This design was run with modified .lib files in place of the original ASAP7 PDK's. Gate delays, capacitances and power were changed (see the excerpt below), so these are not the results of the original ASAP7. The PDK's .lef, .gds and wire RC files are unchanged.

===== src/rtl/instruction_queue.sv =====
// -----------------------------------------------------------------------------
// instruction_queue
//
// DEPTH-entry FIFO between instruction fetch and decode. Each entry holds an
// instruction word and the PC it was fetched from. Fetch pushes through a
// valid/ready handshake, and decode pops the same way. Decode can stall the
// head entry in place. A flush discards everything for branch and exception
// redirects.
//
// Ports
//   clock      in   system clock, rising edge
//   nreset     in   synchronous active-low reset (overrides everything)
//   flush      in   discard all entries; same-cycle push/pop are dropped
//   stall      in   decode stall; head entry is held while high
//   in_valid   in   fetch presents {in_instr, in_pc}
//   in_ready   out  queue can accept a word (== !full)
//   in_instr   in   fetched instruction word
//   in_pc      in   PC of the fetched word
//   out_valid  out  head entry valid (== !empty)
//   out_ready  in   decode accepts the head entry
//   out_instr  out  head instruction word, 0 when empty
//   out_pc     out  head PC, 0 when empty
//   count      out  occupancy 0..DEPTH
//   full       out  count == DEPTH
//   empty      out  count == 0
// -----------------------------------------------------------------------------
module instruction_queue #(
    parameter int DATA_WIDTH = 32,
    parameter int ADDR_WIDTH = 32,
    parameter int DEPTH      = 4,
    localparam int CNT_WIDTH = $clog2(DEPTH) + 1
) (
    input  logic                  clock,
    input  logic                  nreset,
    input  logic                  flush,
    input  logic                  stall,
    input  logic                  in_valid,
    output logic                  in_ready,
    input  logic [DATA_WIDTH-1:0] in_instr,
    input  logic [ADDR_WIDTH-1:0] in_pc,
    output logic                  out_valid,
    input  logic                  out_ready,
    output logic [DATA_WIDTH-1:0] out_instr,
    output logic [ADDR_WIDTH-1:0] out_pc,
    output logic [CNT_WIDTH-1:0]  count,
    output logic                  full,
    output logic                  empty
);

    localparam int PTR_W = $clog2(DEPTH);

    typedef struct packed {
        logic [DATA_WIDTH-1:0] instr;
        logic [ADDR_WIDTH-1:0] pc;
    } entry_t;

    entry_t               mem_q [DEPTH];
    logic [PTR_W-1:0]     rd_ptr_q, rd_ptr_d;
    logic [PTR_W-1:0]     wr_ptr_q, wr_ptr_d;
    logic [CNT_WIDTH-1:0] count_q,  count_d;

    logic push, pop;

    // ------------------------------------------------------------------
    // Status and handshakes come from registered state only, so there is
    // no combinational path from out_ready back to in_ready.
    // ------------------------------------------------------------------
    assign full      = (count_q == CNT_WIDTH'(DEPTH));
    assign empty     = (count_q == '0);
    assign count     = count_q;
    assign in_ready  = !full;
    assign out_valid = !empty;

    // Empty reads as a NOP with PC 0 rather than exposing stale storage.
    assign out_instr = empty ? '0 : mem_q[rd_ptr_q].instr;
    assign out_pc    = empty ? '0 : mem_q[rd_ptr_q].pc;

    // flush cancels both sides of the handshake in the same cycle.
    assign push = in_valid  && in_ready  && !flush;
    assign pop  = out_valid && out_ready && !stall && !flush;

    // ------------------------------------------------------------------
    // Next-state logic
    // ------------------------------------------------------------------
    always_comb begin
        rd_ptr_d = rd_ptr_q;
        wr_ptr_d = wr_ptr_q;
        count_d  = count_q;

        if (flush) begin
            rd_ptr_d = '0;
            wr_ptr_d = '0;
            count_d  = '0;
        end else begin
            // Pointers are exactly log2(DEPTH) bits, so +1 wraps modulo DEPTH.
            if (push) wr_ptr_d = wr_ptr_q + PTR_W'(1);
            if (pop)  rd_ptr_d = rd_ptr_q + PTR_W'(1);
            unique case ({push, pop})
                2'b10:   count_d = count_q + CNT_WIDTH'(1);
                2'b01:   count_d = count_q - CNT_WIDTH'(1);
                default: count_d = count_q;
            endcase
        end
    end

    // ------------------------------------------------------------------
    // State registers
    // ------------------------------------------------------------------
    always_ff @(posedge clock) begin
        if (!nreset) begin
            rd_ptr_q <= '0;
            wr_ptr_q <= '0;
            count_q  <= '0;
        end else begin
            rd_ptr_q <= rd_ptr_d;
            wr_ptr_q <= wr_ptr_d;
            count_q  <= count_d;
        end
    end

    // Storage is cleared on reset so that no output can ever carry X.
    // A flush only moves the pointers; stale words are unreachable.
    always_ff @(posedge clock) begin
        if (!nreset) begin
            for (int i = 0; i < DEPTH; i++) mem_q[i] <= '0;
        end else if (push) begin
            mem_q[wr_ptr_q] <= '{instr: in_instr, pc: in_pc};
        end
    end

endmodule


===== config.mk =====
export PLATFORM = asap7
export DESIGN_NAME = instruction_queue
export DESIGN_NICKNAME = d
export VERILOG_FILES = /design/src/rtl/instruction_queue.sv
export SDC_FILE = /design/constraint.sdc
export NUM_CORES = 1
export LEC_CHECK = 0
export BUFFER_PORTS_ARGS = -buffer_cell BUFx4_ASAP7_75t_R
export CAP_MARGIN = 25
export CORE_MARGIN = 1
export CORE_UTILIZATION = 65
export CORNER = TC
export CTS_BUF_LIST = BUFx16f_ASAP7_75t_R
export CTS_CLUSTER_DIAMETER = 20
export DETAILED_ROUTE_END_ITERATION = 7
export PLACE_DENSITY_LB_ADDON = 0.05
export SYNTH_ARGS = -nofsm -noshare
export SYNTH_HDL_FRONTEND = slang
export SYNTH_SLANG_ARGS = --single-unit
export TC_NLDM_LIB_FILES = /design/modified/asap7sc7p5t_AO_RVT_TT_nldm_211120.lib /design/modified/asap7sc7p5t_INVBUF_RVT_TT_nldm_220122.lib /design/modified/asap7sc7p5t_OA_RVT_TT_nldm_211120.lib /design/modified/asap7sc7p5t_SIMPLE_RVT_TT_nldm_211120.lib /design/modified/asap7sc7p5t_SEQ_RVT_TT_nldm_220123.lib

===== constraint.sdc =====
# times in ps, capacitances in fF
create_clock -name clock -period 390 [get_ports clock]
set_input_delay 78 -clock clock [delete_from_list [all_inputs] [get_ports clock]]
set_output_delay 78 -clock clock [all_outputs]
set_load 0.5 [all_outputs]

===== asap7_excerpts/config.mk =====
# Excerpt of asap7/config.mk
# The design's config.mk overrides what is set with ?=.
export DONT_USE_CELLS          = *x1p*_ASAP7* *xp*_ASAP7*
export DONT_USE_CELLS          += SDF* ICG*
export MIN_ROUTING_LAYER       ?= M2
export MIN_CLK_ROUTING_LAYER   ?= M4
export MAX_ROUTING_LAYER       ?= M7

===== asap7_excerpts/tech.lef =====
# Excerpt of asap7/lef/asap7_tech_1x_201209.lef
LAYER M2
  TYPE ROUTING ;
  DIRECTION HORIZONTAL ;
  WIDTH 0.018 ;
  PITCH 0.045 0.036 ;
END M2
LAYER M3
  TYPE ROUTING ;
  DIRECTION VERTICAL ;
  PITCH 0.036 ;
  WIDTH 0.018 ;
END M3
LAYER M4
  TYPE ROUTING ;
  DIRECTION HORIZONTAL ;
  PITCH 0.048 ;
  WIDTH 0.024 ;
END M4
LAYER M5
  TYPE ROUTING ;
  DIRECTION VERTICAL ;
  PITCH 0.048 ;
  WIDTH 0.024 ;
END M5
LAYER M6
  TYPE ROUTING ;
  DIRECTION HORIZONTAL ;
  PITCH 0.064 ;
  WIDTH 0.032 ;
END M6
LAYER M7
  TYPE ROUTING ;
  DIRECTION VERTICAL ;
  PITCH 0.064 ;
  WIDTH 0.032 ;
  TYPE ROUTING ;
  DIRECTION VERTICAL ;
END M7
# Excerpt of asap7/lef/asap7sc7p5t_28_R_1x_220121a.lef
SITE asap7sc7p5t
  CLASS CORE ;
  SIZE 0.054 BY 0.270 ;
END asap7sc7p5t

===== asap7_excerpts/setRC.tcl =====
# Excerpt of asap7/setRC.tcl
# Resistance in kohm and capacitance in fF, per um of wire. Final timing uses extracted values instead.
set_layer_rc -layer M2 -resistance 4.62311E-02 -capacitance 1.84542E-01
set_layer_rc -layer M3 -resistance 3.63251E-02 -capacitance 1.53955E-01
set_layer_rc -layer M4 -resistance 2.03083E-02 -capacitance 1.89434E-01
set_layer_rc -layer M5 -resistance 1.93005E-02 -capacitance 1.71593E-01
set_layer_rc -layer M6 -resistance 1.18619E-02 -capacitance 1.76146E-01
set_layer_rc -layer M7 -resistance 1.25311E-02 -capacitance 1.47030E-01
set_wire_rc -signal -resistance 3.23151E-02 -capacitance 1.73323E-01
set_wire_rc -clock -resistance 5.13971E-02 -capacitance 1.44549E-01

===== asap7_excerpts/modified/cells.lib =====
/* Modified .lib (not the original ASAP7 values) */
/* Excerpt of the modified library that the flow read. It holds, for a selection of cell families,
   the type with the most total area after synthesis of run 1. It also covers part of the worst
   setup path after synthesis of run 1. Delay tables are given for some arcs of that path, cut to
   the rows and columns near its slews and loads. Of an arc's conditions, only those that set its
   delay on the path are kept. The other tables are samples, cut to their first index points. Units
   and nominal conditions, the same in each file, are given once. Everything else is left out. */
/* /design/modified/asap7sc7p5t_AO_RVT_TT_nldm_211120.lib (modified) */
library (asap7sc7p5t_AO_RVT_TT_nldm_211120) {
  delay_model : table_lookup;
  capacitive_load_unit (1,ff);
  leakage_power_unit : "1pW";
  time_unit : "1ps";
  voltage_unit : "1V";
  input_threshold_pct_fall : 50;
  input_threshold_pct_rise : 50;
  nom_voltage : 0.7;
  output_threshold_pct_fall : 50;
  output_threshold_pct_rise : 50;
  slew_lower_threshold_pct_fall : 10;
  slew_lower_threshold_pct_rise : 10;
  slew_upper_threshold_pct_fall : 90;
  slew_upper_threshold_pct_rise : 90;
  lu_table_template (delay_template_7x7_x1) {
    variable_1 : input_net_transition;
    variable_2 : total_output_net_capacitance;
  }
  cell (AO21x1_ASAP7_75t_R) {
    area : 0.08748;
    leakage_power () {
      value : 254.799;
    }
    pin (Y) {
      direction : output;
      function : "(A1 * A2) + (B)";
      max_capacitance : 46.08;
      timing () {
        related_pin : "A1";
        timing_sense : positive_unate;
        timing_type : combinational;
        cell_rise (delay_template_7x7_x1) {
          index_1 ("5, 10");
          index_2 ("0.72, 1.44, 2.88");
          values ( \
            "14.9774, 17.917, 23.2587", \
            "15.9726, 18.9108, 24.2476" \
          );
        }
      }
    }
    pin (A1) {
      direction : input;
      capacitance : 0.544905;
    }
    pin (A2) {
      direction : input;
      capacitance : 0.55862;
    }
    pin (B) {
      direction : input;
      capacitance : 0.559322;
    }
  }
}
/* /design/modified/asap7sc7p5t_INVBUF_RVT_TT_nldm_220122.lib (modified) */
library (asap7sc7p5t_INVBUF_RVT_TT_nldm_211120) {
  lu_table_template (delay_template_7x7_x1) {
    variable_1 : input_net_transition;
    variable_2 : total_output_net_capacitance;
  }
  cell (BUFx2_ASAP7_75t_R) {
    area : 0.0729;
    leakage_power () {
      value : 210.096;
    }
    pin (Y) {
      direction : output;
      function : "A";
      max_capacitance : 92.16;
      timing () {
        related_pin : "A";
        timing_sense : positive_unate;
        timing_type : combinational;
        cell_fall (delay_template_7x7_x1) {
          index_1 ("5, 10, 20, 40, 80");
          index_2 ("1.44, 2.88, 5.76, 11.52");
          values ( \
            "22.9016, 26.6819, 33.2078, 45.2088", \
            "24.9913, 28.7986, 35.3252, 47.3268", \
            "29.5545, 33.2557, 39.6992, 51.8273", \
            "37.5364, 41.4428, 47.9951, 60.045", \
            "48.5467, 52.7554, 59.645, 71.825" \
          );
        }
      }
    }
    pin (A) {
      direction : input;
      capacitance : 0.523593;
    }
  }
  cell (INVx1_ASAP7_75t_R) {
    area : 0.04374;
    leakage_power () {
      value : 140.687;
    }
    pin (Y) {
      direction : output;
      function : "!A";
      max_capacitance : 46.08;
      timing () {
        related_pin : "A";
        timing_sense : negative_unate;
        timing_type : combinational;
        cell_fall (delay_template_7x7_x1) {
          index_1 ("5, 10, 20");
          index_2 ("1.44, 2.88");
          values ( \
            "7.13679, 11.1164", \
            "8.63566, 12.6113", \
            "11.3682, 15.6414" \
          );
        }
      }
    }
    pin (A) {
      direction : input;
      capacitance : 0.551736;
    }
  }
}
/* /design/modified/asap7sc7p5t_OA_RVT_TT_nldm_211120.lib (modified) */
library (asap7sc7p5t_OA_RVT_TT_nldm_211120) {
  lu_table_template (delay_template_7x7_x1) {
    variable_1 : input_net_transition;
    variable_2 : total_output_net_capacitance;
  }
  power_lut_template (power_template_7x7_x1) {
    variable_1 : input_transition_time;
    variable_2 : total_output_net_capacitance;
  }
  cell (OA21x2_ASAP7_75t_R) {
    area : 0.10206;
    leakage_power () {
      value : 320.08;
    }
    pin (Y) {
      direction : output;
      function : "(A1 * B) + (A2 * B)";
      max_capacitance : 92.16;
      internal_power () {
        related_pin : "B";
        when : "(!A1 * A2)";
        rise_power (power_template_7x7_x1) {
          index_1 ("5, 10, 20");
          index_2 ("1.44, 2.88");
          values ( \
            "0.224838, 0.235703", \
            "0.220045, 0.230582", \
            "0.214628, 0.219506" \
          );
        }
      }
    }
    pin (A1) {
      direction : input;
      capacitance : 0.565778;
    }
    pin (A2) {
      direction : input;
      capacitance : 0.596589;
    }
    pin (B) {
      direction : input;
      capacitance : 0.584107;
    }
  }
  cell (OAI21x1_ASAP7_75t_R) {
    area : 0.11664;
    pin (Y) {
      direction : output;
      function : "(!A1 * !A2) + (!B)";
      max_capacitance : 46.08;
      timing () {
        related_pin : "B";
        timing_sense : negative_unate;
        timing_type : combinational;
        when : "(!A1 * A2)";
        cell_rise (delay_template_7x7_x1) {
          index_1 ("5, 10, 20, 40");
          index_2 ("0.72, 1.44");
          values ( \
            "5.29532, 6.64348", \
            "6.84228, 8.30283", \
            "9.05436, 11.0488", \
            "12.0444, 14.8859" \
          );
        }
      }
    }
    pin (A1) {
      direction : input;
      capacitance : 1.13465;
    }
    pin (A2) {
      direction : input;
      capacitance : 0.971547;
    }
    pin (B) {
      direction : input;
      capacitance : 1.2757;
    }
  }
}
/* /design/modified/asap7sc7p5t_SIMPLE_RVT_TT_nldm_211120.lib (modified) */
library (asap7sc7p5t_SIMPLE_RVT_TT_nldm_211120) {
  lu_table_template (delay_template_7x7_x1) {
    variable_1 : input_net_transition;
    variable_2 : total_output_net_capacitance;
  }
  power_lut_template (power_template_7x7_x1) {
    variable_1 : input_transition_time;
    variable_2 : total_output_net_capacitance;
  }
  cell (AND2x2_ASAP7_75t_R) {
    area : 0.08748;
    leakage_power () {
      value : 218.688;
    }
    pin (Y) {
      direction : output;
      function : "(A * B)";
      max_capacitance : 92.16;
      internal_power () {
        related_pin : "B";
        rise_power (power_template_7x7_x1) {
          index_1 ("5, 10");
          index_2 ("1.44, 2.88, 5.76");
          values ( \
            "0.168093, 0.175703, 0.183495", \
            "0.164846, 0.172373, 0.180344" \
          );
        }
      }
    }
    pin (A) {
      direction : input;
      capacitance : 0.391494;
    }
    pin (B) {
      direction : input;
      capacitance : 0.426321;
    }
  }
  cell (AND3x1_ASAP7_75t_R) {
    area : 0.08748;
    pin (Y) {
      direction : output;
      function : "(A * B * C)";
      max_capacitance : 46.08;
      timing () {
        related_pin : "B";
        timing_sense : positive_unate;
        timing_type : combinational;
        cell_fall (delay_template_7x7_x1) {
          index_1 ("10, 20, 40");
          index_2 ("0.72, 1.44, 2.88");
          values ( \
            "11.1249, 12.9433, 16.2671", \
            "13.4356, 15.2582, 18.5868", \
            "16.9094, 18.7989, 22.2026" \
          );
        }
      }
    }
    pin (A) {
      direction : input;
      capacitance : 0.477702;
    }
    pin (B) {
      direction : input;
      capacitance : 0.447942;
    }
    pin (C) {
      direction : input;
      capacitance : 0.447355;
    }
  }
  cell (NAND2x1_ASAP7_75t_R) {
    area : 0.08748;
    leakage_power () {
      value : 124.08;
    }
    pin (Y) {
      direction : output;
      function : "(!A) + (!B)";
      max_capacitance : 46.08;
      timing () {
        related_pin : "A";
        timing_sense : negative_unate;
        timing_type : combinational;
        cell_rise (delay_template_7x7_x1) {
          index_1 ("5, 10");
          index_2 ("0.72, 1.44");
          values ( \
            "9.54693, 12.274", \
            "11.1251, 13.9417" \
          );
        }
      }
    }
    pin (A) {
      direction : input;
      capacitance : 0.772343;
    }
    pin (B) {
      direction : input;
      capacitance : 0.772458;
    }
  }
  cell (NOR2x1_ASAP7_75t_R) {
    area : 0.08748;
    leakage_power () {
      value : 175.614;
    }
    pin (Y) {
      direction : output;
      function : "(!A * !B)";
      max_capacitance : 46.08;
      timing () {
        related_pin : "A";
        timing_sense : negative_unate;
        timing_type : combinational;
        cell_rise (delay_template_7x7_x1) {
          index_1 ("5, 10, 20");
          index_2 ("0.72, 1.44, 2.88");
          values ( \
            "10.1608, 13.2324, 19.2834", \
            "11.8069, 14.9027, 20.9853", \
            "14.4205, 17.8654, 23.9805" \
          );
        }
      }
    }
    pin (A) {
      direction : input;
      capacitance : 0.801088;
    }
    pin (B) {
      direction : input;
      capacitance : 0.813744;
    }
  }
  cell (OR3x1_ASAP7_75t_R) {
    area : 0.08748;
    leakage_power () {
      value : 196.585;
    }
    pin (Y) {
      direction : output;
      function : "(A) + (B) + (C)";
      max_capacitance : 46.08;
      timing () {
        related_pin : "C";
        timing_sense : positive_unate;
        timing_type : combinational;
        cell_fall (delay_template_7x7_x1) {
          index_1 ("20, 40, 80");
          index_2 ("0.72, 1.44");
          values ( \
            "35.5252, 39.6199", \
            "39.7295, 43.8645", \
            "45.7493, 50.06" \
          );
        }
      }
    }
    pin (A) {
      direction : input;
      capacitance : 0.431802;
    }
    pin (B) {
      direction : input;
      capacitance : 0.403735;
    }
    pin (C) {
      direction : input;
      capacitance : 0.403944;
    }
  }
  cell (XNOR2x2_ASAP7_75t_R) {
    area : 0.16038;
    leakage_power () {
      value : 347.709;
    }
    pin (Y) {
      direction : output;
      function : "(A * B) + (!A * !B)";
      max_capacitance : 92.16;
      timing () {
        related_pin : "A";
        timing_sense : positive_unate;
        timing_type : combinational;
        when : "B";
        cell_rise (delay_template_7x7_x1) {
          index_1 ("5, 10, 20");
          index_2 ("1.44, 2.88, 5.76");
          values ( \
            "20.3331, 23.7646, 29.6576", \
            "21.4052, 24.8363, 30.7304", \
            "23.4927, 26.9123, 32.7846" \
          );
        }
      }
    }
    pin (A) {
      direction : input;
      capacitance : 0.972655;
    }
    pin (B) {
      direction : input;
      capacitance : 0.940348;
    }
  }
}
/* /design/modified/asap7sc7p5t_SEQ_RVT_TT_nldm_220123.lib (modified) */
library (asap7sc7p5t_SEQ_RVT_TT_nldm_220123) {
  lu_table_template (delay_template_7x7) {
    variable_1 : input_net_transition;
    variable_2 : total_output_net_capacitance;
  }
  power_lut_template (passive_power_template_7x1) {
    variable_1 : input_transition_time;
  }
  cell (DFFHQNx1_ASAP7_75t_R) {
    area : 0.2916;
    leakage_power () {
      value : 583.532;
    }
    pin (QN) {
      direction : output;
      function : "IQN";
      max_capacitance : 46.08;
      timing () {
        related_pin : "CLK";
        timing_sense : non_unate;
        timing_type : rising_edge;
        cell_rise (delay_template_7x7) {
          index_1 ("5, 10, 20");
          index_2 ("0.72, 1.44");
          values ( \
            "37.5085, 41.4068", \
            "38.889, 42.7918", \
            "41.4957, 45.3995" \
          );
        }
      }
    }
    pin (CLK) {
      direction : input;
      capacitance : 0.50322;
      internal_power () {
        when : "(!D * !QN)";
        fall_power (passive_power_template_7x1) {
          index_1 ("5, 10");
          values ( \
            "0.631221, 0.627446" \
          );
        }
      }
    }
    pin (D) {
      direction : input;
      capacitance : 0.592351;
    }
    ff (IQN,IQNN) {
      clocked_on : "CLK";
      next_state : "!D";
    }
  }
}

(results with the modified .lib)
# [Use of the excerpt's cells after synthesis of run 1]
[synth_cell_usage] lib_cell="DFFHQNx1" count=265 total_area_um2=77.274
[synth_cell_usage] lib_cell="OA21x2" count=194 total_area_um2=19.800
[synth_cell_usage] lib_cell="OAI21x1" count=128 total_area_um2=14.930
[synth_cell_usage] lib_cell="AND2x2" count=133 total_area_um2=11.635
[synth_cell_usage] lib_cell="NAND2x1" count=133 total_area_um2=11.635
[synth_cell_usage] lib_cell="OR3x1" count=131 total_area_um2=11.460
[synth_cell_usage] lib_cell="NOR2x1" count=128 total_area_um2=11.197
[synth_cell_usage] lib_cell="INVx1" count=203 total_area_um2=8.879
[synth_cell_usage] lib_cell="BUFx2" count=118 total_area_um2=8.602
[synth_cell_usage] lib_cell="AND3x1" count=8 total_area_um2=0.700
[synth_cell_usage] lib_cell="XNOR2x2" count=2 total_area_um2=0.321
[synth_cell_usage] lib_cell="AO21x1" count=2 total_area_um2=0.175
[synth_cell_usage] lib_cell="types not in the excerpt (12)" count=159 total_area_um2=20.325
[synth_cell_usage] lib_cell="total" count=1604 total_area_um2=196.932

# [Worst setup path after synthesis of run 1, arc by arc]
# No wires, ideal clock.
[synth_path_start] path_kind="input port to flip-flop" input_arrival_ps=78.0
[synth_arcs] lib_cell="INVx1" arc="A to Y" edge_in_out="rise to fall" input_slew_ps=0.0 output_load_fF=2.58 arc_delay_ps=8.8
[synth_arcs] lib_cell="OA211x2" arc="B to Y" edge_in_out="fall to fall" input_slew_ps=15.8 output_load_fF=0.52 arc_delay_ps=32.6
[synth_arcs] lib_cell="BUFx2" arc="A to Y" edge_in_out="fall to fall" input_slew_ps=11.2 output_load_fF=4.45 arc_delay_ps=32.9
[synth_arcs] lib_cell="AND3x1" arc="B to Y" edge_in_out="fall to fall" input_slew_ps=24.1 output_load_fF=0.52 arc_delay_ps=13.6
[synth_arcs] lib_cell="BUFx2" arc="A to Y" edge_in_out="fall to fall" input_slew_ps=5.1 output_load_fF=4.76 arc_delay_ps=31.0
[synth_arcs] lib_cell="BUFx2" arc="A to Y" edge_in_out="fall to fall" input_slew_ps=25.3 output_load_fF=4.04 arc_delay_ps=38.0
[synth_arcs] lib_cell="OR3x1" arc="C to Y" edge_in_out="fall to fall" input_slew_ps=22.8 output_load_fF=1.28 arc_delay_ps=39.3
[synth_arcs] lib_cell="OAI21x1" arc="B to Y" edge_in_out="fall to rise" input_slew_ps=18.0 output_load_fF=0.59 arc_delay_ps=8.3
[synth_capture] t_arrival_ps=282.5 t_required_ps=373.6 path_slack_ps=91.1

(results with the modified .lib)
==> results of run 1 <==
==> layer usage <==
metal / up-vias / GRT usage / share of wire
M7: - / 0 / 0
M6: 0 / 0 / 0
M5: 0 / 0.0217 / 0.027
M4: 97 / 0.0212 / 0.094
M3: 700 / 0.232 / 0.49
M2: 7221 / 0.279 / 0.39
M1: 5359 / - / -
==> registers in the layout, summed over array words and instances, names as in the netlist, named ones only <==
signal / flops
mem_q: 256
count: 3
rd_ptr_q: 2
wr_ptr_q: 2
==> area by class of cell <==
cell class                      instances  area, µm²
Sequential cell                       265       77.3
Clock inverter                         11      0.729
Multi-Input combinational cell       1000       98.6
Clock buffer                           17       5.45
Timing Repair Buffer                  187       22.2
Tap cell                              128       3.73
Fill cell                            1628       82.5
Inverter                              204       9.01
==> power breakdown <==
group	internal (W)	switching (W)
Combinational	0.0000657	0.0000602
Clock	0.000358	0.000294
Sequential	0.000902	0.00000776
==> repair_timing <==
action | 4_1_cts | 5_1_grt
resized for setup | 22 | 29
setup endpoints to repair | 64 | 64
pin swaps | 26 | 2
cloned | 0 | 8
setup buffers | 3 | 5
==> per-stage QoR <==
stage	std cells	TNS (ps)	setup slack, ps	total power [W]
5_1_grt	1812	-733	-18.5	0.00172
3_5_place_dp	1768	0	50.0	0.00107
6_report	1812	-206	-11.7	0.00169
2_1_floorplan	1604	0	91.1	0.00104
4_1_cts	1799	-87.1	-4.64	0.00169
3_3_place_gp	1768	0	52.2	0.00107
==> cells in the final DEF (no fill, tap or decap), types with 3 or more instances in the layout <==
| master | n |
|---|---|
| OR5x1 | 3 |
| NOR2x1 | 128 |
| AND3x1 | 8 |
| BUFx4 | 138 |
| INVx4 | 3 |
| OAI21x1 | 128 |
| INVx1 | 202 |
| NAND2x2 | 4 |
| OR3x1 | 131 |
| OA21x2 | 194 |
| AND2x2 | 133 |
| OA211x2 | 130 |
| DFFHQNx1 | 263 |
| BUFx4f | 4 |
| BUFx3 | 9 |
| NAND2x1 | 129 |
| INVx2 | 6 |
| INVx3 | 4 |
| BUFx12f | 9 |
| BUFx6f | 23 |
| BUFx16f | 20 |
==> cells by family (layout without fill, tap and decap cells) <==
group,count (synthesis),count (layout),synth area share
simple gates,541,541,0.241
buf+inv,339,419,0.108
flops,265,265,0.392
xor+xnor,4,4,0.00326
compound gates,455,455,0.255
==> worst paths after layout <==
| path | from | endpoint | slack (ps) | cells past startpoint |
|---|---|---|---|---|
| setup / recovery | flop | out_instr[8] | -12 | 5 |
| hold / removal | in_pc[5] | mem_q[2][5]$_SDFFCE_PN0P_ | 25 | 3 |
| setup reg to reg | count[1]$_SDFFE_PP0P_ | mem_q[2][56]$_SDFFCE_PN0P_ | 71 | 7 |
| hold reg to reg | rd_ptr_q[0]$_SDFFE_PP0P_ | flop | 45 | 2 |
==> critical path: cells and delay by family, from the launching register on <==
kind                   cells  cell delay, ps
AOI/OAI and AO/OA          2              62
DFF                        1              68
buffers and inverters      3              92
==> metrics.csv, run 1 <==
stage,metric,value,unit
layout,fin_area,217,µm²
synth,synth_area,197,µm²
sta,holdWs,25.2,ps
floorplanning,pin_count,141,
floorplanning,die_h,19.4,µm
sta,worst_slack,-11.7,ps
worst_setup_path,cp-start-kind,flop,
layout,num_antenna_cells,0,
sta,fmax,2.49,GHz
synth,synth.most_common_cell,DFFHQNx1,
sta,finalHoldViolCount,0,
placed_design,portBuffers,140,
synth,synth_ff_type,DFFHQNx1,
sta,period_share,1.03,
worst_setup_path,cp_data_required_time,312,ps
synth,ys_seq_area_frac,0.392,
routing,wl_m2,1.48,mm
global_routing,overflow,0,
placed_design,placed_area,207,µm²
synth,synth_top_cells_by_count,"DFFHQNx1 (265), INVx1 (203), OA21x2 (194), AND2x2 (133), NAND2x1 (133)",
routing,drt-initial-drc-count,239,
worst_setup_path,cp_slowest_stage_delay,68,ps
clock_tree,clk_latency,86,ps
routing,wl_per_cell,2.09,µm
worst_setup_path,critPathMaxFanout,36,
placed_design,gp_congestion,0.530,
synth,syn-num-nets,1674,
global_routing,grt_pass1_wl,5.84,mm
clock_tree,cts_sinks,265,
floorplanning,die_area,377,µm²
synth,async_reset_ff_frac,0,
power_and_ir_drop,power.density,7770,mW/mm²
synth,yosysTopAreaCell,DFFHQNx1,
synth,synthTopCellsByArea,"DFFHQNx1 (39%), OA21x2 (10%), OA211x2 (7.7%)",
clock_tree,holdBufCountCts,0,
global_routing,grt_pass1_vias,12000,
routing,vias,13400,
routing,ant_nets,0,
power_and_ir_drop,vdd_drop_max,0.00344,V
routing,finalWirelength,3.78,mm
clock_tree,clk_pin_slew,25,ps
worst_setup_path,cp.arrival,324,ps
routing,dr_wl_m4,354,µm
floorplanning,coreArea,300,µm²
worst_setup_path,cpMaxStageDelayCell,DFFHQNx3,
worst_setup_path,worstPathCellList,BUFx4f -> BUFx12f -> OA211x2 -> OA21x2 -> BUFx4,
synth,synth-seq-cells,265,
clock_tree,tritoncts,done,
synth,synth.distinct_cells,24,
sta,slew_headroom,0.225,
floorplanning,start_util,0.657,
placed_design,dp_hpwl,2.22,mm
clock_tree,numCtsBuffers,16,
worst_setup_path,worst-setup-path-type,flop to primary output,
worst_setup_path,end_kind,primary output,
global_routing,track_usage,0.114,
global_routing,grt_max_degree,101,
routing,drc,0,
layout,final_util,0.725,
clock_tree,root_buffer,BUFx16f,
sta,clock-skew-final,7.09,ps
sta,layout_min_cycle_time,402,ps
routing,wl_m3,1.85,mm
power_and_ir_drop,p_leak,478,nW
routing,via_per_inst,7.38,
floorplanning,die_w,19.4,µm
sta,slew_violations,0,
sta,setup_violations,56,
sta,rsz0062_at_grt,true,
routing,dr.pass1.iters,4,
synth,synth_warnings,1,
synth,syn_area_per_cell,0.123,µm²
layout,syn2layout_area_growth,10.2,%
outcome,violations,negative setup slack,
layout,drive_gt1_frac,0.407,
layout,finalNetCount,1744,
synth,yosysTopAreaCellShare,0.392,
run,maxCapViolations,0,
worst_hold_path,min_path_type,primary input to flop,
sta,tightest_slew,248,ps
floorplanning,num_rows,64,
clock_tree,ctsHtreeMaxLevel,1,
clock_tree,cts_buffer_depth,3,
outcome,outcome,"finished, violations left",
synth,syn_inst,1604,
Note: power is estimated with default switching activity, not from simulation.
==> inputs of run 2 (changes only) <==
--- a/config.mk
+++ b/config.mk
@@ -8,7 +8,7 @@
 export BUFFER_PORTS_ARGS = -buffer_cell BUFx4_ASAP7_75t_R
 export CAP_MARGIN = 25
 export CORE_MARGIN = 1
-export CORE_UTILIZATION = 65
+export CORE_UTILIZATION = 60
 export CORNER = TC
 export CTS_BUF_LIST = BUFx16f_ASAP7_75t_R
 export CTS_CLUSTER_DIAMETER = 20
==> constraint.sdc (replaced) <==
# times in ps, capacitances in fF
create_clock -name clock -period 370 [get_ports clock]
set_input_delay 74 -clock clock [delete_from_list [all_inputs] [get_ports clock]]
set_output_delay 74 -clock clock [all_outputs]
set_load 0.5 [all_outputs]
(results with the modified .lib)
==> run 2 against run 1 <==
Cell count increased by 0.22%. The flow still finishes with violations (negative setup slack). Largest cell class unchanged. Power grew 4.9%. Core utilization is 5.3 points lower. Worst setup slack lost 11 ps. Clock skew increased by 1.6 ps. Critical path type unchanged. Non-clock buffer count is the same. Count of clock-buffer cells in the layout unchanged. Wire length up 1.5%.
==> metrics.csv, run 2 (synthesis results as in run 1) <==
stage,metric,value,unit,change
worst_setup_path,worst-setup-path-type,flop to primary output,,
routing,via_per_inst,7.35,,-0.42%
sta,setup_violations,64,,+14%
sta,slew_headroom,0.374,,+0.149
power_and_ir_drop,vdd_drop_max,0.00380,V,+11%
routing,finalWirelength,3.84,mm,+1.5%
outcome,outcome,"finished, violations left",,
layout,syn2layout_area_growth,9.89,%,
power_and_ir_drop,p_int,0.00139,W,+5.2%
worst_setup_path,cp_data_required_time,296,ps,-16 ps
floorplanning,coreArea,322,µm²,+7.6%
run,maxCapViolations,0,,unchanged
worst_setup_path,cp_slowest_stage_delay,65,ps,-3 ps
worst_setup_path,cpMaxStageDelayCell,DFFHQNx3,,
clock_tree,cts_buffer_depth,3,,unchanged
placed_design,portBuffers,140,,unchanged
power_and_ir_drop,clock_power_share,0.383,,-0.003
layout,final_common_cell,DFFHQNx1,,
placed_design,placed_area,207,µm²,+0.11%
routing,vias,13400,,-0.20%
floorplanning,die_w,20.1,µm,+3.7%
power_and_ir_drop,p_switching,0.000375,W,+3.6%
routing,wl_per_cell,2.11,µm,+1.2%
worst_setup_path,cp.arrival,319,ps,-5 ps
layout,regMostFlops,mem_q,,
outcome,violations,negative setup slack,,
global_routing,grt_pass1_vias,12300,,+2.5%
floorplanning,die_h,20.1,µm,+3.7%
clock_tree,clk_latency,88,ps,about the same
clock_tree,numCtsBuffers,16,,unchanged
power_and_ir_drop,p_leak,475,nW,-0.58%
layout,finalNetCount,1744,,unchanged
power_and_ir_drop,swShare,0.212,,-0.00264
power_and_ir_drop,total_power,0.00177,W,+4.9%
global_routing,grt_max_degree,107,,+5.9%
power_and_ir_drop,pwr-share-seq,0.542,,+0.003
sta,fmax,2.55,GHz,
worst_setup_path,critPathTopFamily,buffers and inverters,,
layout,drive_gt1_frac,0.402,,-0.00534
clock_tree,clk_pin_slew,21,ps,-5 ps
routing,dr.pass1.iters,4,,unchanged
clock_tree,cts_sinks,265,,unchanged
layout,most-common-layout-cells,"DFFHQNx1 (262), INVx1 (208), OA21x2 (194)",,
floorplanning,die_area,405,µm²,+7.5%
worst_setup_path,cp-start-kind,flop,,
clock_tree,tritoncts,done,,
power_and_ir_drop,comb_power_share,0.075,,about the same
sta,period_share,1.06,,
floorplanning,num_rows,66,,+3.1%
routing,ant_nets,0,,unchanged
layout,fin_area,216,µm²,-0.29%
global_routing,overflow,0,,unchanged
floorplanning,start_util,0.611,,-0.0466
global_routing,grt_pass1_wl,6.00,mm,+2.8%
power_and_ir_drop,power.density,8180,mW/mm²,+5.2%
sta,rsz0062_at_grt,true,,
sta,worst_slack,-22.7,ps,-11.0 ps
routing,drt-initial-drc-count,334,,+40%
worst_setup_path,critPathMaxFanout,28,,-22%
clock_tree,root_buffer,BUFx16f,,
floorplanning,pin_count,141,,unchanged
sta,setup_tns,-1041,ps,-835 ps
routing,drc,0,,unchanged
layout,largest_reg_flops,256,,unchanged
sta,layout_min_cycle_time,393,ps,
sta,finalHoldViolCount,0,,unchanged
worst_setup_path,crit_buf_inv,3,,unchanged
worst_setup_path,end_kind,primary output,,
worst_hold_path,min_path_type,primary input to flop,,
sta,slew_violations,0,,unchanged
sta,clock-skew-final,8.73,ps,+1.65 ps
worst_setup_path,worstPathCellList,BUFx6f -> BUFx12f -> OA211x2 -> OA21x2 -> BUFx4,,
placed_design,dp_hpwl,2.26,mm,+1.8%
placed_design,gp_congestion,0.538,,+1.5%
sta,tightest_slew,200,ps,-47.6 ps
layout,num_antenna_cells,0,,unchanged
clock_tree,ctsHtreeMaxLevel,1,,unchanged
global_routing,track_usage,0.111,,-0.00353
-- run 2: cell count changes in the layout (fill, tap and decap cells not counted), moves of 2 or more --
cell,before,now
BUFx12f,9,14
BUFx16f,20,17
BUFx3,9,15
BUFx4,138,140
BUFx4f,4,0
BUFx6f,23,17
INVx1,202,208
INVx2,6,3
INVx4,3,0
NAND2x1,129,133
NAND2x2,4,0
-- run 2: power groups by stage --
stage,Sequential (W),Clock [W],Combinational (W)
2_1_floorplan,0.000996,0,0.0000962
6_report,0.000959,0.000678,0.000132
3_5_place_dp,0.000997,0,0.000130
4_1_cts,0.000961,0.000684,0.000132
3_3_place_gp,0.000996,0,0.000130
5_1_grt,0.000958,0.000707,0.000138
-- run 2: path summary, 6_finish.rpt --
path                                              endpoint                startpoint  slack (ps)  cells after the start
worst max-delay path                            out_pc[23]                      flop         -23                      5
worst min-delay path            mem_q[2][27]$_SDFFCE_PN0P_                 in_pc[27]          22                      3
worst max register to register  mem_q[0][57]$_SDFFCE_PN0P_     count[0]$_SDFFE_PP0P_          56                      7
worst min register to register                        flop  rd_ptr_q[0]$_SDFFE_PP0P_          52                      2
-- run 2: tightest hold or removal path: stages --
cell and delay [ps]:
BUFx4 28, INVx1 12, OAI21x1 9
-- run 2: routing by layer --
layer,track usage,share of wire,wire length [µm],vias up
M4,0.0216,0.090,347,104
M1,-,-,-,5359
M2,0.265,0.39,1510,7222
M5,0.0205,0.025,97,0
M7,0,0,0,-
M6,0,0,0,0
M3,0.229,0.49,1880,665
-- run 2: timing repair --
item	4_1_cts	5_1_grt
hold buffers	0	0
gates resized for setup	24	17
setup buffers	4	2
pin swaps	0	0
setup endpoints to repair	65	64
gates cloned	1	5
-- run 2: layout make-up --
cell class / count / area, µm²
Timing Repair Buffer: 187 / 21.9
Clock inverter: 11 / 0.569
Fill cell: 1730 / 106
Sequential cell: 265 / 77.3
Inverter: 204 / 9.00
Multi-Input combinational cell: 1000 / 98.3
Tap cell: 132 / 3.85
Clock buffer: 17 / 5.45
-- run 2: metrics by stage --
step | instances | hold slack (ps) | worst slack [ps] | util
after floorplan | 1604 | 48.5 | 75.1 | -
after global placement | 1776 | 49.8 | 47.5 | 0.642
after detailed placement | 1776 | 51.4 | 47.2 | 0.642
after CTS | 1809 | 19.9 | -18.1 | 0.667
after global routing | 1816 | 18.5 | -30.2 | 0.671
final | 1816 | 22.4 | -22.7 | 0.671
==> inputs of run 3 (changes only) <==
--- a/config.mk
+++ b/config.mk
@@ -7,8 +7,10 @@
 export LEC_CHECK = 0
 export BUFFER_PORTS_ARGS = -buffer_cell BUFx4_ASAP7_75t_R
 export CAP_MARGIN = 25
+export CELL_PAD_IN_SITES_DETAIL_PLACEMENT = 1
+export CELL_PAD_IN_SITES_GLOBAL_PLACEMENT = 1
 export CORE_MARGIN = 1
-export CORE_UTILIZATION = 60
+export CORE_UTILIZATION = 47
 export CORNER = TC
 export CTS_BUF_LIST = BUFx16f_ASAP7_75t_R
 export CTS_CLUSTER_DIAMETER = 20
(results with the modified .lib)
==> run 3 against run 2 <==
The flow still finishes with violations (negative setup slack). Largest power group unchanged. First-iteration DRC count down 21%. Worst setup slack worse by 9.4 ps. Global-route usage fell by 0.62 points. Power up 0.98%. Sequential power is essentially flat. Wire length rose by 16%. Worst hold slack worse by 2.0 ps. Critical path type unchanged. Count of clock-buffer cells in the layout unchanged.
==> metrics.csv, run 3 (synthesis results as in run 1) <==
stage,metric,value,unit,change
placed_design,portBuffers,140,,unchanged
floorplanning,start_util,0.476,,-0.134
power_and_ir_drop,total_power,0.00179,W,+0.98%
power_and_ir_drop,swShare,0.217,,+0.00485
routing,ant_nets,0,,unchanged
routing,finalWirelength,4.45,mm,+16%
floorplanning,coreArea,413,µm²,+28%
routing,drc,0,,unchanged
layout,final_common_cell,DFFHQNx1,,
clock_tree,ctsHtreeMaxLevel,1,,unchanged
floorplanning,die_h,22.5,µm,+12%
layout,nFillCells,2844,,+64%
clock_tree,clk_latency,87,ps,about the same
routing,wl_m3,2.18,mm,+16%
floorplanning,num_rows,75,,+14%
routing,vias,13700,,+2.2%
worst_hold_path,min_path_type,primary input to flop,,
placed_design,dp_hpwl,2.72,mm,+20%
sta,clock-skew-final,7.57,ps,-1.16 ps
clock_tree,tritoncts,done,,
routing,drt-initial-drc-count,264,,-21%
power_and_ir_drop,p_int,0.00140,W,+0.36%
power_and_ir_drop,comb_power_share,0.077,,+0.002
power_and_ir_drop,p_switching,0.000387,W,+3.3%
clock_tree,cts_buffer_depth,3,,unchanged
placed_design,pre_cts_ws,38.7,ps,-8.43 ps
worst_setup_path,end_kind,primary output,,
global_routing,grt_pass1_vias,13100,,+6.4%
placed_design,placed_area,208,µm²,+0.61%
routing,highest_layer,M5,,
sta,slew_violations,0,,unchanged
layout,finalNetCount,1741,,-0.17%
sta,tightest_slew,166,ps,-34.0 ps
sta,fmax,2.49,GHz,-2.3%
sta,period_share,1.09,,+0.0255
clock_tree,cts_sinks,265,,unchanged
global_routing,overflow,0,,unchanged
worst_setup_path,cp-start-kind,flop,,
clock_tree,clk_pin_slew,22,ps,+2 ps
sta,rsz0062_at_grt,true,,
outcome,outcome,"finished, violations left",,
placed_design,gp_congestion,0.566,,+5.1%
power_and_ir_drop,vdd_drop_max,0.00361,V,-5.1%
clock_tree,root_buffer,BUFx16f,,
routing,wl_per_cell,2.43,µm,+15%
routing,wl_m2,1.87,mm,+24%
layout,syn2layout_area_growth,11.3,%,
layout,fin_area,219,µm²,+1.3%
global_routing,grt_pass1_wl,6.89,mm,+15%
floorplanning,die_area,505,µm²,+25%
global_routing,grt_max_degree,101,,-5.6%
sta,finalHoldViolCount,0,,unchanged
routing,dr_wl_m4,285,µm,-18%
layout,regMostFlops,mem_q,,
power_and_ir_drop,pwr-share-seq,0.538,,-0.004
floorplanning,die_w,22.5,µm,+12%
outcome,violations,negative setup slack,,
worst_setup_path,cp.arrival,328,ps,+9 ps
clock_tree,holdBufCountCts,0,,unchanged
sta,worst_slack,-32.1,ps,-9.43 ps
floorplanning,pin_count,141,,unchanged
worst_setup_path,cp_data_required_time,296,ps,about the same
sta,setup_violations,64,,unchanged
layout,drive_gt1_frac,0.402,,about the same
routing,via_per_inst,7.45,,+1.4%
run,maxCapViolations,0,,unchanged
layout,num_antenna_cells,0,,unchanged
worst_setup_path,critPathMaxFanout,15,,-46%
sta,layout_min_cycle_time,402,ps,+9.43 ps
sta,setup_tns,-1364,ps,-323 ps
layout,most-common-layout-cells,"DFFHQNx1 (264), INVx1 (206), OA21x2 (194)",,
sta,slew_headroom,0.480,,+0.106
layout,stdcell_count,1831,,+0.83%
power_and_ir_drop,p_leak,486,nW,+2.3%
routing,dr.pass1.iters,4,,unchanged
clock_tree,numCtsBuffers,17,,+1
global_routing,track_usage,0.104,,-0.00620
placed_design,dpl.cell_count,1791,,+0.84%
layout,largest_reg_flops,256,,unchanged
power_and_ir_drop,power.density,8150,mW/mm²,-0.27%
power_and_ir_drop,clock_power_share,0.386,,+0.003
worst_setup_path,worst-setup-path-type,flop to primary output,,
## run 3: final timing paths
| kind | from | cells after the start | endpoint | slack, ps |
|---|---|---|---|---|
| worst max-delay path | flop | 5 | out_instr[24] | -32 |
| worst min-delay path | in_instr[25] | 3 | mem_q[2][57]$_SDFFCE_PN0P_ | 20 |
| worst max register to register | count[1]$_SDFFE_PP0P_ | 6 | mem_q[0][39]$_SDFFCE_PN0P_ | 65 |
| worst min register to register | rd_ptr_q[0]$_SDFFE_PP0P_ | 2 | flop | 50 |
## run 3: power by group through the flow
stage / Combinational (W) / Clock, W / Sequential (W)
CTS: 0.000136 / 0.000697 / 0.000961
detailed placement: 0.000134 / 0 / 0.000997
finish: 0.000137 / 0.000689 / 0.000961
floorplan: 0.0000962 / 0 / 0.000996
global route: 0.000144 / 0.000722 / 0.000959
global placement: 0.000133 / 0 / 0.000997
## run 3: per-layer routing
layer | vias up | GRT usage
M3 | 522 | 0.218
M7 | - | 0
M6 | 0 | 0
M2 | 7656 | 0.248
M4 | 119 | 0.0191
M5 | 0 | 0.0210
M1 | 5353 | -
## run 3: timing repair
item	4_1_cts	5_1_grt
gates resized for setup	42	26
endpoints found under the setup margin	65	64
gates cloned	5	1
setup buffers	4	0
pin swaps	2	15
## run 3: worst max-delay path: stages, from the launching register on
cell      delay (ps)
DFFHQNx3          66
BUFx6f            36
BUFx24            39
OA211x2           33
OA21x2            22
BUFx4             31
## run 3: layout make-up
cell class	count	area, µm²	area share
repair buffers	183	23.8	0.109
flip-flops and latches	265	77.3	0.353
clock buffers	17	5.45	0.0249
clock inverters	12	0.685	0.00313
well taps	150	4.37	0.0200
multi-input cells	1000	98.5	0.449
inverters	204	9.01	0.0411
## run 3: metrics by stage
stage | hold WS [ps] | util
after floorplan | 48.5 | -
after global placement | 49.4 | 0.504
after detailed placement | 50.4 | 0.504
after CTS | 17.1 | 0.527
after global routing | 16.2 | 0.530
final | 20.4 | 0.530
